==> src/rtl/evt_barrier_aligner.sv <==
// evt_barrier_aligner: holds time-barrier events on enabled channels until every enabled
// channel has one (or a timeout fires), then forwards or absorbs them together.
module evt_barrier_aligner #(
    parameter int              N          = 4,
    parameter int              DATA_W     = 32,
    parameter int              OP_LSB     = 28,
    parameter int              OP_W       = 4,
    parameter logic [OP_W-1:0] BARRIER_OP = 4'h1,
    parameter int              TO_W       = 16,
    parameter int              CNT_W      = 16
) (
    input  logic                clk_i,
    input  logic                rst_ni,
    input  logic [N-1:0]        synch_en_i,
    input  logic [N-1:0]        fwd_barrier_i,
    input  logic [TO_W-1:0]     timeout_i,
    input  logic                clr_i,
    input  logic [N-1:0]        in_valid_i,
    input  logic [N*DATA_W-1:0] in_data_i,
    output logic [N-1:0]        in_ready_o,
    output logic [N-1:0]        out_valid_o,
    output logic [N*DATA_W-1:0] out_data_o,
    input  logic [N-1:0]        out_ready_i,
    output logic                busy_o,
    output logic                timeout_o,
    output logic [CNT_W-1:0]    epoch_cnt_o,
    output logic [CNT_W-1:0]    timeout_cnt_o
);
    typedef enum logic [1:0] {IDLE, WAIT, RELEASE} state_t;
    state_t          state_q, state_d;
    logic [N-1:0]    en_q, arrived_q, arrived_d, is_bar, aligned;
    logic [TO_W-1:0] to_cnt_q;
    logic            all_in, to_hit, to_ev, epoch_ev;

    assign out_data_o = in_data_i;
    assign busy_o     = state_q != IDLE;
    assign all_in     = arrived_q == en_q;
    assign to_hit     = timeout_i != '0 && to_cnt_q == timeout_i - 1'b1;
    assign to_ev      = state_q == WAIT && !all_in && to_hit;
    assign epoch_ev   = state_q == RELEASE && state_d == IDLE;

    // Held barriers stay on the upstream port (in_ready low), so the output data is
    // always the input data; only valid/ready are steered per channel.
    always_comb begin
        out_valid_o = in_valid_i;
        in_ready_o  = out_ready_i;
        arrived_d   = arrived_q;
        is_bar      = '0;
        aligned     = '0;
        for (int i = 0; i < N; i++) begin
            is_bar[i]  = in_valid_i[i] && in_data_i[i*DATA_W+OP_LSB +: OP_W] == BARRIER_OP;
            aligned[i] = state_q == IDLE ? synch_en_i[i] : en_q[i];
            if (state_q == RELEASE && arrived_q[i]) begin
                out_valid_o[i] = fwd_barrier_i[i];
                in_ready_o[i]  = fwd_barrier_i[i] ? out_ready_i[i] : 1'b1;
                arrived_d[i]   = fwd_barrier_i[i] && !out_ready_i[i];
            end else if (rst_ni && (arrived_q[i] || (aligned[i] && is_bar[i]))) begin
                out_valid_o[i] = 1'b0;
                in_ready_o[i]  = 1'b0;
                arrived_d[i]   = state_q != RELEASE;
            end
        end
        state_d = state_q == IDLE ? (|arrived_d ? WAIT : IDLE) :
                  state_q == WAIT ? (all_in || to_hit ? RELEASE : WAIT) :
                  (|arrived_d ? RELEASE : IDLE);
    end

    always_ff @(posedge clk_i or negedge rst_ni) begin
        if (!rst_ni) begin
            state_q       <= IDLE;
            en_q          <= '0;
            arrived_q     <= '0;
            to_cnt_q      <= '0;
            timeout_o     <= 1'b0;
            epoch_cnt_o   <= '0;
            timeout_cnt_o <= '0;
        end else begin
            state_q       <= state_d;
            arrived_q     <= to_ev ? arrived_q : arrived_d;
            en_q          <= state_q == IDLE && state_d == WAIT ? synch_en_i : en_q;
            to_cnt_q      <= state_q != WAIT ? '0 : (&to_cnt_q ? to_cnt_q : to_cnt_q + 1'b1);
            timeout_o     <= clr_i ? 1'b0 : timeout_o | to_ev;
            timeout_cnt_o <= clr_i ? '0 : timeout_cnt_o + CNT_W'(to_ev);
            epoch_cnt_o   <= clr_i ? '0 : epoch_cnt_o + CNT_W'(epoch_ev);
        end
    end
endmodule

==> config.mk <==
export PLATFORM = ihp-sg13g2
export DESIGN_NAME = evt_barrier_aligner
export DESIGN_NICKNAME = d
export VERILOG_FILES = /design/src/rtl/evt_barrier_aligner.sv
export SDC_FILE = /design/constraint.sdc
export NUM_CORES = 1
export LEC_CHECK = 0
export BUFFER_PORTS_ARGS = -buffer_cell sg13g2_buf_2
export CAP_MARGIN = 20
export CORE_UTILIZATION = 25
export CTS_CLUSTER_SIZE = 7
export DETAILED_ROUTE_END_ITERATION = 12
export PLACE_DENSITY = 0.6
export SLEW_MARGIN = 20
export SYNTH_ARGS = -nofsm -noshare
export SYNTH_HDL_FRONTEND = slang
export SYNTH_SLANG_ARGS = --single-unit
export TNS_END_PERCENT = 50
==> constraint.sdc <==
create_clock -name clk_i -period 2.25 [get_ports clk_i]
set_clock_uncertainty 0.05 [all_clocks]
set_input_delay 0.225 -clock clk_i [delete_from_list [all_inputs] [get_ports clk_i]]
set_output_delay 0.225 -clock clk_i [all_outputs]
set_load 0.03 [all_outputs]
==> Word level (Yosys, flattened, before mapping) <==
Cells that the tools add are included.
{ "op_classes": {"add_sub_neg": 4, "eq_ne": 12, "muxes": 42, "n_bitwise": 1, "reduce_logical": 41} }
{ "ops": {"columns": ["operator", "count"], "rows": [
  ["$mux 16", 4],
  ["$mux 1", 34],
  ["$add 16x1->16", 2],
  ["$logic_and 1x1->1", 25],
  ["$add 16x1->16 const B", 1],
  ["$eq 16x16->1", 1],
  ["$eq 4x1->1 const B", 4],
  ["$reduce_and 16->1", 1],
  ["$reduce_bool 16->1", 1],
  ["$sub 16x1->16 const B", 1],
  ["$mux 2", 4],
  ["$logic_not 1->1", 5],
  ["$logic_or 1x1->1", 5],
  ["$eq 2x1->1 const B", 2],
  ["$eq 4x4->1", 1],
  ["$logic_not 2->1", 2],
  ["$ne 2x2->1 const B", 2],
  ["$reduce_or 4->1", 1],
  ["$eq 2x2->1 const B", 1],
  ["$ne 2x1->1 const B", 1],
  ["$reduce_bool 2->1", 1],
  ["$or 1x1->1", 1]
]} }
{ "totals": {"ff_bits": 59, "inputBits": 163, "word_cells": 107} }

==> Depth between registers and ports, before layout <==
Gate-level depths: netlist of run 1.
{ "depth": {"depth_word": 15, "ltp_mapped": 12} }

==> Least setup slack after synthesis of run 1 <==
OpenSTA, ideal clock, no wires.
{ "synth_path": {"kind": "input -> register", "from": "in timeout_i[0]", "to": "reg timeout_cnt_o[15]", "arrival_time_ns": 1.653, "t_required_ns": 2.078, "path_slack_ns": 0.426, "path_stages": 11, "cell_sequence": "buf_8 -> or4_1 -> buf_4 -> nor3_1 -> a21oi_1 -> or3_1 -> nor4_1 -> and4_1 -> buf_8 -> and4_1 -> mux2_1"} }
{ "synth_between": {"elab_chain_cells": 6} }
{ "synth_lines": {"columns": ["item", "line", "source"], "rows": [
  ["start, declared", "16", "input logic [TO_W-1:0] timeout_i,"],
  ["$sub 16x1->16", "38", "assign to_hit = timeout_i != '0 && to_cnt_q == timeout_i - 1'b1;"],
  ["$eq 16x16->1", "38", null],
  ["$logic_and 1x1->1 (*)", "38", null],
  ["$logic_and 1x1->1 (*)", "39", "assign to_ev = state_q == WAIT && !all_in && to_hit;"],
  ["$add 16x1->16 (*)", "83", "timeout_cnt_o <= clr_i ? '0 : timeout_cnt_o + CNT_W'(to_ev);"],
  ["$mux 16 (*)", "83", null],
  ["end signal, assigned", "83", null],
  ["end, declared", "27", "output logic [CNT_W-1:0] timeout_cnt_o"]
]} }
Mark *: on every way between the ends. The rest lies on a longest branch, timed or not.
A chain may end at the register's enable or synchronous reset.

==> Worst setup path in the final report of run 1 <==
{ "layout_path": {"from": "reg state_q[1]", "to": "reg epoch_cnt_o[15]"} }
{ "layout_between": {"elab_chain_cells": 15} }
{ "layout_lines": {"columns": ["item", "line", "source"], "rows": [
  ["start, declared", "30", "state_t state_q, state_d;"],
  ["start signal, assigned", "78", "state_q <= state_d;"],
  ["$logic_not 2->1", "52, 63", null],
  ["$mux 1", "52", "aligned[i] = state_q == IDLE ? synch_en_i[i] : en_q[i];"],
  ["$logic_and 1x1->1", "57", "end else if (rst_ni && (arrived_q[i] || (aligned[i] && is_bar[i]))) begin"],
  ["$logic_or 1x1->1", "57", null],
  ["$logic_and 1x1->1", "57", null],
  ["$mux 1", "57", null],
  ["$mux 1", "53", "if (state_q == RELEASE && arrived_q[i]) begin"],
  ["$reduce_or 4->1", "63, 65", null],
  ["$mux 2", "65", "(|arrived_d ? RELEASE : IDLE);"],
  ["$mux 2", "64", "state_q == WAIT ? (all_in || to_hit ? RELEASE : WAIT) :"],
  ["$mux 2", "63", "state_d = state_q == IDLE ? (|arrived_d ? WAIT : IDLE) :"],
  ["$logic_not 2->1", "40", "assign epoch_ev = state_q == RELEASE && state_d == IDLE;"],
  ["$logic_and 1x1->1 (*)", "40", null],
  ["$add 16x1->16 (*)", "84", "epoch_cnt_o <= clr_i ? '0 : epoch_cnt_o + CNT_W'(epoch_ev);"],
  ["$mux 16 (*)", "84", null],
  ["end signal, assigned", "84", null],
  ["end, declared", "26", "output logic [CNT_W-1:0] epoch_cnt_o,"]
]} }
Marked as above.

==> results_dict.tcl, run 1 <==
set metrics [dict create \
    syn_avg_cell_area_sq_um 13.5 \
    cts_num_sinks 59 \
    overflow 0 \
    failed_checks "fanout limit" \
    ys_types 30 \
    ir_worst_vdd_v 0.00374 \
    cts_setup_buffers 0 \
    yosys_warnings 1 \
    fin_cells 607 \
    path_max_fanout 5 \
    vias 3653 \
    holdPathStages 2 \
    cts-buffers-inserted 17 \
    metal3_length_mm 7.79 \
    insertion_delay_ns 0.29 \
    status "complete, but fails checks" \
    coreArea_sq_um 31900 \
    io_buffers 108 \
    setup_viol 0 \
    cts_tree "done" \
    dr_wl_metal4_um 309 \
    max_freq_mhz 500 \
    synth.yosys.seq_area_share_pct 35.8 \
    top_usage_layer "Metal2" \
    syn-num-nets 762 \
    cp-start-kind "flop" \
    rsz0062_at_grt "no" \
    metal2_usage_pct 11.8 \
    final_core_util_pct 27.5 \
    use_metal4_pct 0.315 \
    grt_max_degree 17 \
    grt_util_metal3_pct 8.37 \
    num_rows 47 \
    r2r_cells 8 \
    required_ns 2.38 \
    cts_root_buf "buf_8" \
    final.setup.tns_ns 0 \
    fin_nets 767 \
    syn_area_sq_um 8080 \
    wl_metal2_mm 9.04 \
    grt_pass1_vias 3963 \
    firstDrtPassIters 4 \
    ant_nets 0 \
    diodes 0 \
    gr-usage-all-layers_pct 5.03 \
    critPathArrivalTime_ns 2.13 \
    dp_cells 585 \
    post_cts_resized 0 \
    relSlewSlack_pct 80.3 \
    drive_above_1_share_pct 21.6 \
    wirelength_mm 17.1 \
    dieWidth_um 215 \
    drcViolationCount 0 \
    fin_crit_ns 2.00 \
    fin_crit_sh_pct 88.8 \
    place_congestion 0.490 \
    hold_path.class "in2reg" \
    path_class "reg2reg" \
    end_kind "flop" \
    drv_slew 0 \
    area_growth_pct 8.64 \
    ys_ff_latch 59 \
    dp_hpwl_mm 13.9 \
    worst_slew_pin_slew_ns 0.493 \
    drv_fanout 1 \
    drt_iter0_drc 157 \
    ios 333 \
    p_leak_uw 1.48 \
    via_per_inst 6.02 \
    maxCapViolCount 0 \
    cts_max_path_buffers 2 \
    cts.reportedPaths.clkPinSlew_ns 0.03 \
    ctsHtreeMaxLevel 4 \
    power.density_nw_per_um2 385 \
    syn_inst 599 \
    hold_buffers 0 \
    initial_utilization_pct 25.3 \
    antenna_found_initial 0 \
    die_h_um 215 \
    taps 0 \
    grt_pass1_wl_mm 26.2 \
    die-area_sq_um 46200 \
    hold_viol_final 0 \
    wl_per_cell_um 28.2 \
]
registers in the layout, summed over array words and instances, names as in the netlist:
register       count
state_q            2
to_cnt_q          16
en_q               4
timeout_o          1
arrived_q          4
timeout_cnt_o     16
epoch_cnt_o       16
cell families after synthesis:
group,after synthesis,synth area share [%]
flops,59,35.8
buf+inv,180,17.9
xor+xnor,43,7.72
simple gates,237,27.1
mux,17,3.82
compound gates,63,7.70
metrics by stage:
step	setup WS, ns	instance area [sq um]	hold WS (ns)	total power [uW]
2_1_floorplan	0.426	8080	0.239	1930
3_3_place_gp	0.158	8010	0.270	1920
3_5_place_dp	0.107	8010	0.253	1920
4_1_cts	0.192	8780	0.0588	3420
5_1_grt	0.0152	8780	0.0517	3500
6_report	0.251	8780	0.0792	3380
worst max-delay path: stages, from the launching register on:
cell	delay [ns]
dfrbpq_1	0.20
nor2_1	0.25
mux2_1	0.23
a21o_1	0.14
a22oi_1	0.19
nand2_1	0.17
nor4_2	0.31
nand4_1	0.20
mux2_1	0.16
routing by layer:
metal | part of all wire [%] | up-vias
Metal5 | 0 | -
Metal4 | 1.8 | 0
Metal3 | 45 | 75
Metal2 | 53 | 1657
Metal1 | - | 1921
power by group:
part	switching [uW]	total [uW]	internal [uW]
clock	407	1480	1070
combinational	205	354	149
sequential	44.2	1550	1510
layout make-up:
class	count	area, sq um
fill	2206	23100
multi-input combinational	360	3750
sequential	59	2890
timing repair buffer	139	1220
clock buffer	17	749
inverter	27	147
clock inverter	5	27.2
cell usage in the layout (no fill, tap or decap):
cell,n
buf_2,108
dfrbpq_1,59
nor2_1,55
nand2_1,41
inv_1,32
xnor2_1,32
buf_1,30
o21ai_1,29
nand4_1,21
nor2b_1,19
a21oi_1,19
mux2_1,17
nand3_1,17
and2_1,16
buf_16,16
nor3_1,14
nand2b_1,12
xor2_1,11
a21o_1,9
nor4_1,8
or3_1,7
nand3b_1,6
nor4_2,5
or2_1,5
a22oi_1,4
or4_1,4
and4_1,4
and3_1,3
a221oi_1,2
buf_8,2
synth_stat cells:
| cell type | instances | share of area (%) |
|---|---|---|
| and3_1 | 3 | 0.47 |
| nand2b_1 | 12 | 1.3 |
| inv_1 | 27 | 1.8 |
| o21ai_1 | 29 | 3.3 |
| nor3_1 | 14 | 1.6 |
| buf_1 | 140 | 13 |
| buf_8 | 7 | 2.0 |
| a221oi_1 | 2 | 0.36 |
| a21oi_1 | 19 | 2.1 |
| nand2_1 | 41 | 3.7 |
| nand4_1 | 21 | 2.8 |
| nor4_1 | 8 | 1.1 |
| xnor2_1 | 32 | 5.7 |
| a22oi_1 | 4 | 0.54 |
| xor2_1 | 11 | 2.0 |
| and4_1 | 4 | 0.72 |
| nor4_2 | 5 | 1.3 |
| nand3_1 | 17 | 1.9 |
| buf_4 | 5 | 0.90 |
| or4_1 | 4 | 0.72 |
| nor2b_1 | 19 | 2.1 |
| or2_1 | 5 | 0.56 |
| dfrbpq_1 | 59 | 36 |
| buf_16 | 1 | 0.56 |
| a21o_1 | 9 | 1.4 |
| or3_1 | 7 | 1.1 |
| nand3b_1 | 6 | 0.94 |
| and2_1 | 16 | 1.8 |
| mux2_1 | 17 | 3.8 |
| nor2_1 | 55 | 4.9 |
path summary, 6_finish.rpt:
path / startpoint / end / slack (ns)
hold / removal: synch_en_i[1] / en_q[1] / 0.08
setup reg to reg: state_q[1] / epoch_cnt_o[15] / 0.25
max in group asynchronous: rst_ni / epoch_cnt_o[5] / 0.98
min in group asynchronous: rst_ni / epoch_cnt_o[0] / 0.30
hold reg to reg: timeout_o / timeout_o / 0.26
setup / recovery: state_q[1] / epoch_cnt_o[15] / 0.25
(Power assumes the default switching activity.)
==> run 2, diff against run 1 <==
--- a/config.mk
+++ b/config.mk
@@ -10,7 +10,7 @@
 export CORE_UTILIZATION = 25
 export CTS_CLUSTER_SIZE = 7
 export DETAILED_ROUTE_END_ITERATION = 12
-export PLACE_DENSITY = 0.6
+export PLACE_DENSITY = 0.62
 export SLEW_MARGIN = 20
 export SYNTH_ARGS = -nofsm -noshare
 export SYNTH_HDL_FRONTEND = slang
==> constraint.sdc (replaced) <==
create_clock -name clk_i -period 1.6 [get_ports clk_i]
set_clock_uncertainty 0.05 [all_clocks]
set_input_delay 0.16 -clock clk_i [delete_from_list [all_inputs] [get_ports clk_i]]
set_output_delay 0.16 -clock clk_i [all_outputs]
set_load 0.03 [all_outputs]
==> run 2 against run 1 <==
Net effect: the run ends with fanout limit, setup timing unresolved; non-clock buffer count increased by 94; sequential share of layout area shrank 3.2 points; hold slack lost 0.059 ns; fmax increased by 15%; clock power rose by 41%; combinational power up 69%.
==> results_dict.tcl, run 2 (same netlist as run 1, synthesis figures left out) <==
set metrics [dict create \
    cp-start-kind "flop" \
    dr_wl_metal4_um 299 \
    drv_fanout 1 \
    setup_viol 24 \
    wirelength_mm 18.8 \
    hold_path.class "in2reg" \
    die_h_um 215 \
    cts_max_path_buffers 2 \
    path_class "reg2reg" \
    dp_hpwl_mm 15.2 \
    die-area_sq_um 46200 \
    fin_crit_ns 1.74 \
    rsz0062_at_grt "yes" \
    cts.reportedPaths.clkPinSlew_ns 0.03 \
    failed_checks "fanout limit, setup timing" \
    drt_iter0_drc 157 \
    wl_per_cell_um 26.8 \
    top_layer "Metal5" \
    fin_nets 861 \
    whs_ns 0.0203 \
    p_leak_uw 1.43 \
    insertion_delay_ns 0.30 \
    mostFrequentLayoutCells "buf_2, buf_1, dfrbpq_1, nor2_1, nand2_1" \
    drv_slew 0 \
    relSlewSlack_pct 88.2 \
    top_regs "epoch_cnt_o x16, timeout_cnt_o x16, to_cnt_q x16" \
    area_growth_pct 20.7 \
    io_buffers 108 \
    cts-buffers-inserted 17 \
    drcViolationCount 0 \
    path_max_fanout 4 \
    gr-usage-all-layers_pct 5.45 \
    dieWidth_um 215 \
    diodes 0 \
    ios 333 \
    via_per_inst 5.76 \
    critPathArrivalTime_ns 1.87 \
    power.density_nw_per_um2 498 \
    hold_viol_final 0 \
    cts_root_buf "buf_8" \
    worst_slew_pin_slew_ns 0.296 \
    overflow 0 \
    taps 0 \
    fin_crit_sh_pct 109 \
    setup_ws_ns -0.142 \
    grt_pass1_wl_mm 28.4 \
    status "complete, but fails checks" \
    num_rows 47 \
    grt_max_degree 17 \
    initial_utilization_pct 25.3 \
    ctsHtreeMaxLevel 4 \
    required_ns 1.73 \
    vias 4035 \
    ir_worst_vdd_v 0.00633 \
    coreArea_sq_um 31900 \
    final_common_cell "buf_2" \
    max_freq_mhz 574 \
    maxCapViolCount 0 \
    place_congestion 0.493 \
    ant_nets 0 \
    cts_tree "done" \
    wl_metal2_mm 10.3 \
    antenna_found_initial 0 \
    firstDrtPassIters 4 \
    end_kind "flop" \
    drive_above_1_share_pct 25.8 \
    grt_pass1_vias 4284 \
    power_uw 4860 \
    metal3_length_mm 8.14 \
    cts_num_sinks 59 \
]
==> run 2: cell count changes in the layout (fill, tap and decap cells not counted), moves of 6 or more <==
cell / previous run / this run
nor3_2: 0 / 6
nor2_1: 55 / 48
nor2_2: 0 / 7
buf_2: 108 / 121
buf_1: 30 / 99
nor3_1: 14 / 8
==> run 2: critical path: stages, from the launching register on <==
cell and delay (ns):
dfrbpq_2 0.18, xor2_1 0.11, buf_2 0.10, nor4_2 0.13, a221oi_1 0.10, or3_1 0.17
nor4_2 0.17, and4_2 0.27, and4_1 0.17, mux2_1 0.15
==> run 2: what timing repair did <==
item	4_1_cts	5_1_grt
hold endpoints to repair	2	1
endpoints found under the setup margin	41	55
hold buffers	2	1
pin swaps	22	11
resized for setup	25	14
gates cloned	0	0
setup buffers	5	6
==> run 2: per-stage QoR <==
step                      TNS [ns]  std cells  instance area [sq um]  setup slack [ns]  utilization, %
final                        -2.25        701                   9760            -0.142            30.6
after global placement       -7.28        665                   8650            -0.323            27.1
after detailed placement     -8.05        665                   8650            -0.349            27.1
after CTS                    -2.25        694                   9640            -0.131            30.2
after global routing         -6.89        701                   9760            -0.267            30.6
after floorplan             -0.646        599                   8120            -0.136               -
==> run 2: final cells by class <==
type	instances	area (sq um)
Clock inverter	5	27.2
Sequential cell	59	2890
Multi-Input combinational cell	360	3880
Inverter	27	147
Clock buffer	17	749
Timing Repair Buffer	233	2060
Fill cell	2171	22100
==> run 2: worst paths after layout <==
| check | startpoint | to | slack, ns | depth (start not counted) |
|---|---|---|---|---|
| worst min-delay path | synch_en_i[2] | en_q[2] | 0.02 | 2 |
| worst max register to register | to_cnt_q[6] | timeout_cnt_o[15] | -0.14 | 9 |
| max in group asynchronous | rst_ni | to_cnt_q[0] | 0.58 | 5 |
| worst max-delay path | to_cnt_q[6] | timeout_cnt_o[15] | -0.14 | 9 |
| worst min register to register | timeout_o | timeout_o | 0.26 | 2 |
| min in group asynchronous | rst_ni | en_q[2] | 0.07 | 1 |
==> run 2: where the power goes <==
| group | internal [uW] | switching [uW] |
|---|---|---|
| registers | 2120 | 54.0 |
| logic | 272 | 327 |
| clock network | 1500 | 583 |
| total | 3900 | 965 |
==> run 2: per-layer routing <==
layer   up-vias  track usage (%)
Metal1     2111                -
Metal2     1832             13.3
Metal3       88             8.68
Metal4        4            0.258
Metal5        -                0
==> run 3, diff against run 2 <==
--- a/config.mk
+++ b/config.mk
@@ -11,6 +11,7 @@
 export CTS_CLUSTER_SIZE = 7
 export DETAILED_ROUTE_END_ITERATION = 12
 export PLACE_DENSITY = 0.62
+export RECOVER_POWER = 100
 export SLEW_MARGIN = 20
 export SYNTH_ARGS = -nofsm -noshare
 export SYNTH_HDL_FRONTEND = slang
==> run 3 against run 2 <==
Net effect: the run still ends with fanout limit, setup timing unresolved; power down 0.22%; largest power group unchanged; setup slack worse by 0.011 ns; non-clock buffer count unchanged; hold slack better by 0.0025 ns; critical path depth unchanged.
==> results_dict.tcl, run 3 (same netlist as run 1, synthesis figures left out) <==
set metrics [dict create \
    power.density_nw_per_um2 503 \
    crit_chain "xor2_1 > buf_2 > nor4_2 > a221oi_1 > or3_1 > nor4_2 > and4_2 > and4_1 > mux2_1" \
    ir_worst_vdd_v 0.00632 \
    place_congestion 0.493 \
    taps 0 \
    relSlewSlack_pct 88.0 \
    via_per_inst 5.74 \
    hold_viol_final 0 \
    seqPwrFrac_pct 44.8 \
    drive_above_1_share_pct 18.5 \
    initial_utilization_pct 25.3 \
    mostFrequentLayoutCells "buf_1, buf_2, dfrbpq_1, nor2_1, nand2_1" \
    comb_power_share_pct 12.2 \
    crit_family "simple AND/OR/NAND/NOR gates" \
    worstSetupPathDepth 9 \
    max_freq_mhz 571 \
    cp.buffers_inverters 1 \
    ctsHtreeMaxLevel 4 \
    final_common_cell "buf_1" \
    num_rows 47 \
    power_uw 4850 \
    dp_cells 665 \
    r2r_slack_ns -0.15 \
    firstDrtPassIters 4 \
    ios 333 \
    cts.reportedPaths.clkPinSlew_ns 0.03 \
    drv_slew 0 \
    p_sw_share_pct 19.8 \
    final_core_util_pct 30.3 \
    fin_cells 701 \
    setup_ws_ns -0.152 \
    io_buffers 108 \
    r2r_cells 9 \
    drcViolationCount 0 \
    cts_max_path_buffers 2 \
    cp-start-kind "flop" \
    holdPathStages 2 \
    gr-usage-all-layers_pct 5.45 \
    final_cell_area_sq_um 9650 \
    antenna_found_initial 0 \
    cts_root_buf "buf_8" \
    dp_hpwl_mm 15.2 \
    intPower_uw 3890 \
    grt_pass1_wl_mm 28.4 \
    die-area_sq_um 46200 \
    slowest_delay_ns 0.27 \
    coreArea_sq_um 31900 \
    critPathArrivalTime_ns 1.88 \
    status "complete, but fails checks" \
    end_kind "flop" \
    dieWidth_um 215 \
    maxCapViolCount 0 \
    setup_viol 31 \
    fin_nets 861 \
    path_max_fanout 4 \
    die_h_um 215 \
    cts-buffers-inserted 17 \
    wl_per_cell_um 26.8 \
    grt_pass1_vias 4284 \
    cts_tree "done" \
    p_switching_uw 963 \
    fin_crit_ns 1.75 \
    place_area_sq_um 8650 \
    fin_crit_sh_pct 110 \
    diodes 0 \
    worst_slew_pin_slew_ns 0.300 \
    failed_checks "fanout limit, setup timing" \
    p_leak_uw 1.43 \
    insertion_delay_ns 0.30 \
    ant_nets 0 \
    path_class "reg2reg" \
    required_ns 1.73 \
    overflow 0 \
    grt_max_degree 17 \
    clockPowerShare_pct 43.0 \
    rsz0062_at_grt "yes" \
    drt_iter0_drc 165 \
    cp_slowest_cell "and4_2" \
    hold_path.class "in2reg" \
    cts_num_sinks 59 \
    crit_path_frequent_cell "nor4_2" \
    n_fill_cell 2188 \
    top_regs "epoch_cnt_o x16, timeout_cnt_o x16, to_cnt_q x16" \
    vias 4023 \
    drv_fanout 1 \
    area_growth_pct 19.4 \
    wirelength_mm 18.8 \
]
==> run 3: cell types whose count changed in the layout (fill, tap and decap cells not counted) <==
cell	change
buf_4	-1
buf_1	+50
nor4_2	-1
nor4_1	+1
buf_2	-49
==> run 3: power by group through the flow <==
stage / registers, uW / clock network, uW / logic, uW
after floorplan: 2190 / 0 / 523
after global placement: 2190 / 0 / 571
after detailed placement: 2190 / 0 / 574
after CTS: 2170 / 2120 / 594
after global routing: 2180 / 2190 / 651
final: 2170 / 2090 / 590
==> run 3: metrics by stage <==
stage               TNS [ns]  setup WS [ns]  hold WS (ns)
floorplan             -0.646         -0.136         0.207
global placement       -7.28         -0.323         0.256
detailed placement     -8.05         -0.349         0.259
CTS                    -2.25         -0.131      0.000487
global route           -7.40         -0.267       0.00138
finish                 -2.58         -0.152        0.0228
==> run 3: layer usage <==
metal	vias up	GRT usage (%)	wire [um]
Metal1	2109	-	-
Metal3	80	8.68	8180
Metal5	-	0	0
Metal2	1834	13.3	10300
Metal4	0	0.258	305
==> run 3: final timing paths <==
| kind | start | end |
|---|---|---|
| min in group asynchronous | rst_ni | en_q[2] |
| max in group asynchronous | rst_ni | to_cnt_q[0] |
| min | synch_en_i[2] | en_q[2] |
| min reg2reg | timeout_o | timeout_o |
| max reg2reg | to_cnt_q[6] | timeout_cnt_o[15] |
| max | to_cnt_q[6] | timeout_cnt_o[15] |
==> run 3: what timing repair did <==
action / 4_1_cts / 5_1_grt
setup endpoints to repair: 41 / 55
hold buffers: 2 / 1
setup buffers: 5 / 6
endpoints found under the hold margin: 2 / 1
pin swaps: 22 / 11
gates resized for setup: 25 / 14
==> run 3: cell type report <==
type	instances	area (sq um)	share of cell area, %
Inverter	27	147	1.52
Sequential cell	59	2890	30.0
Multi-Input combinational cell	360	3870	40.1
Clock inverter	5	27.2	0.282
Timing Repair Buffer	233	1960	20.3
Clock buffer	17	749	7.76
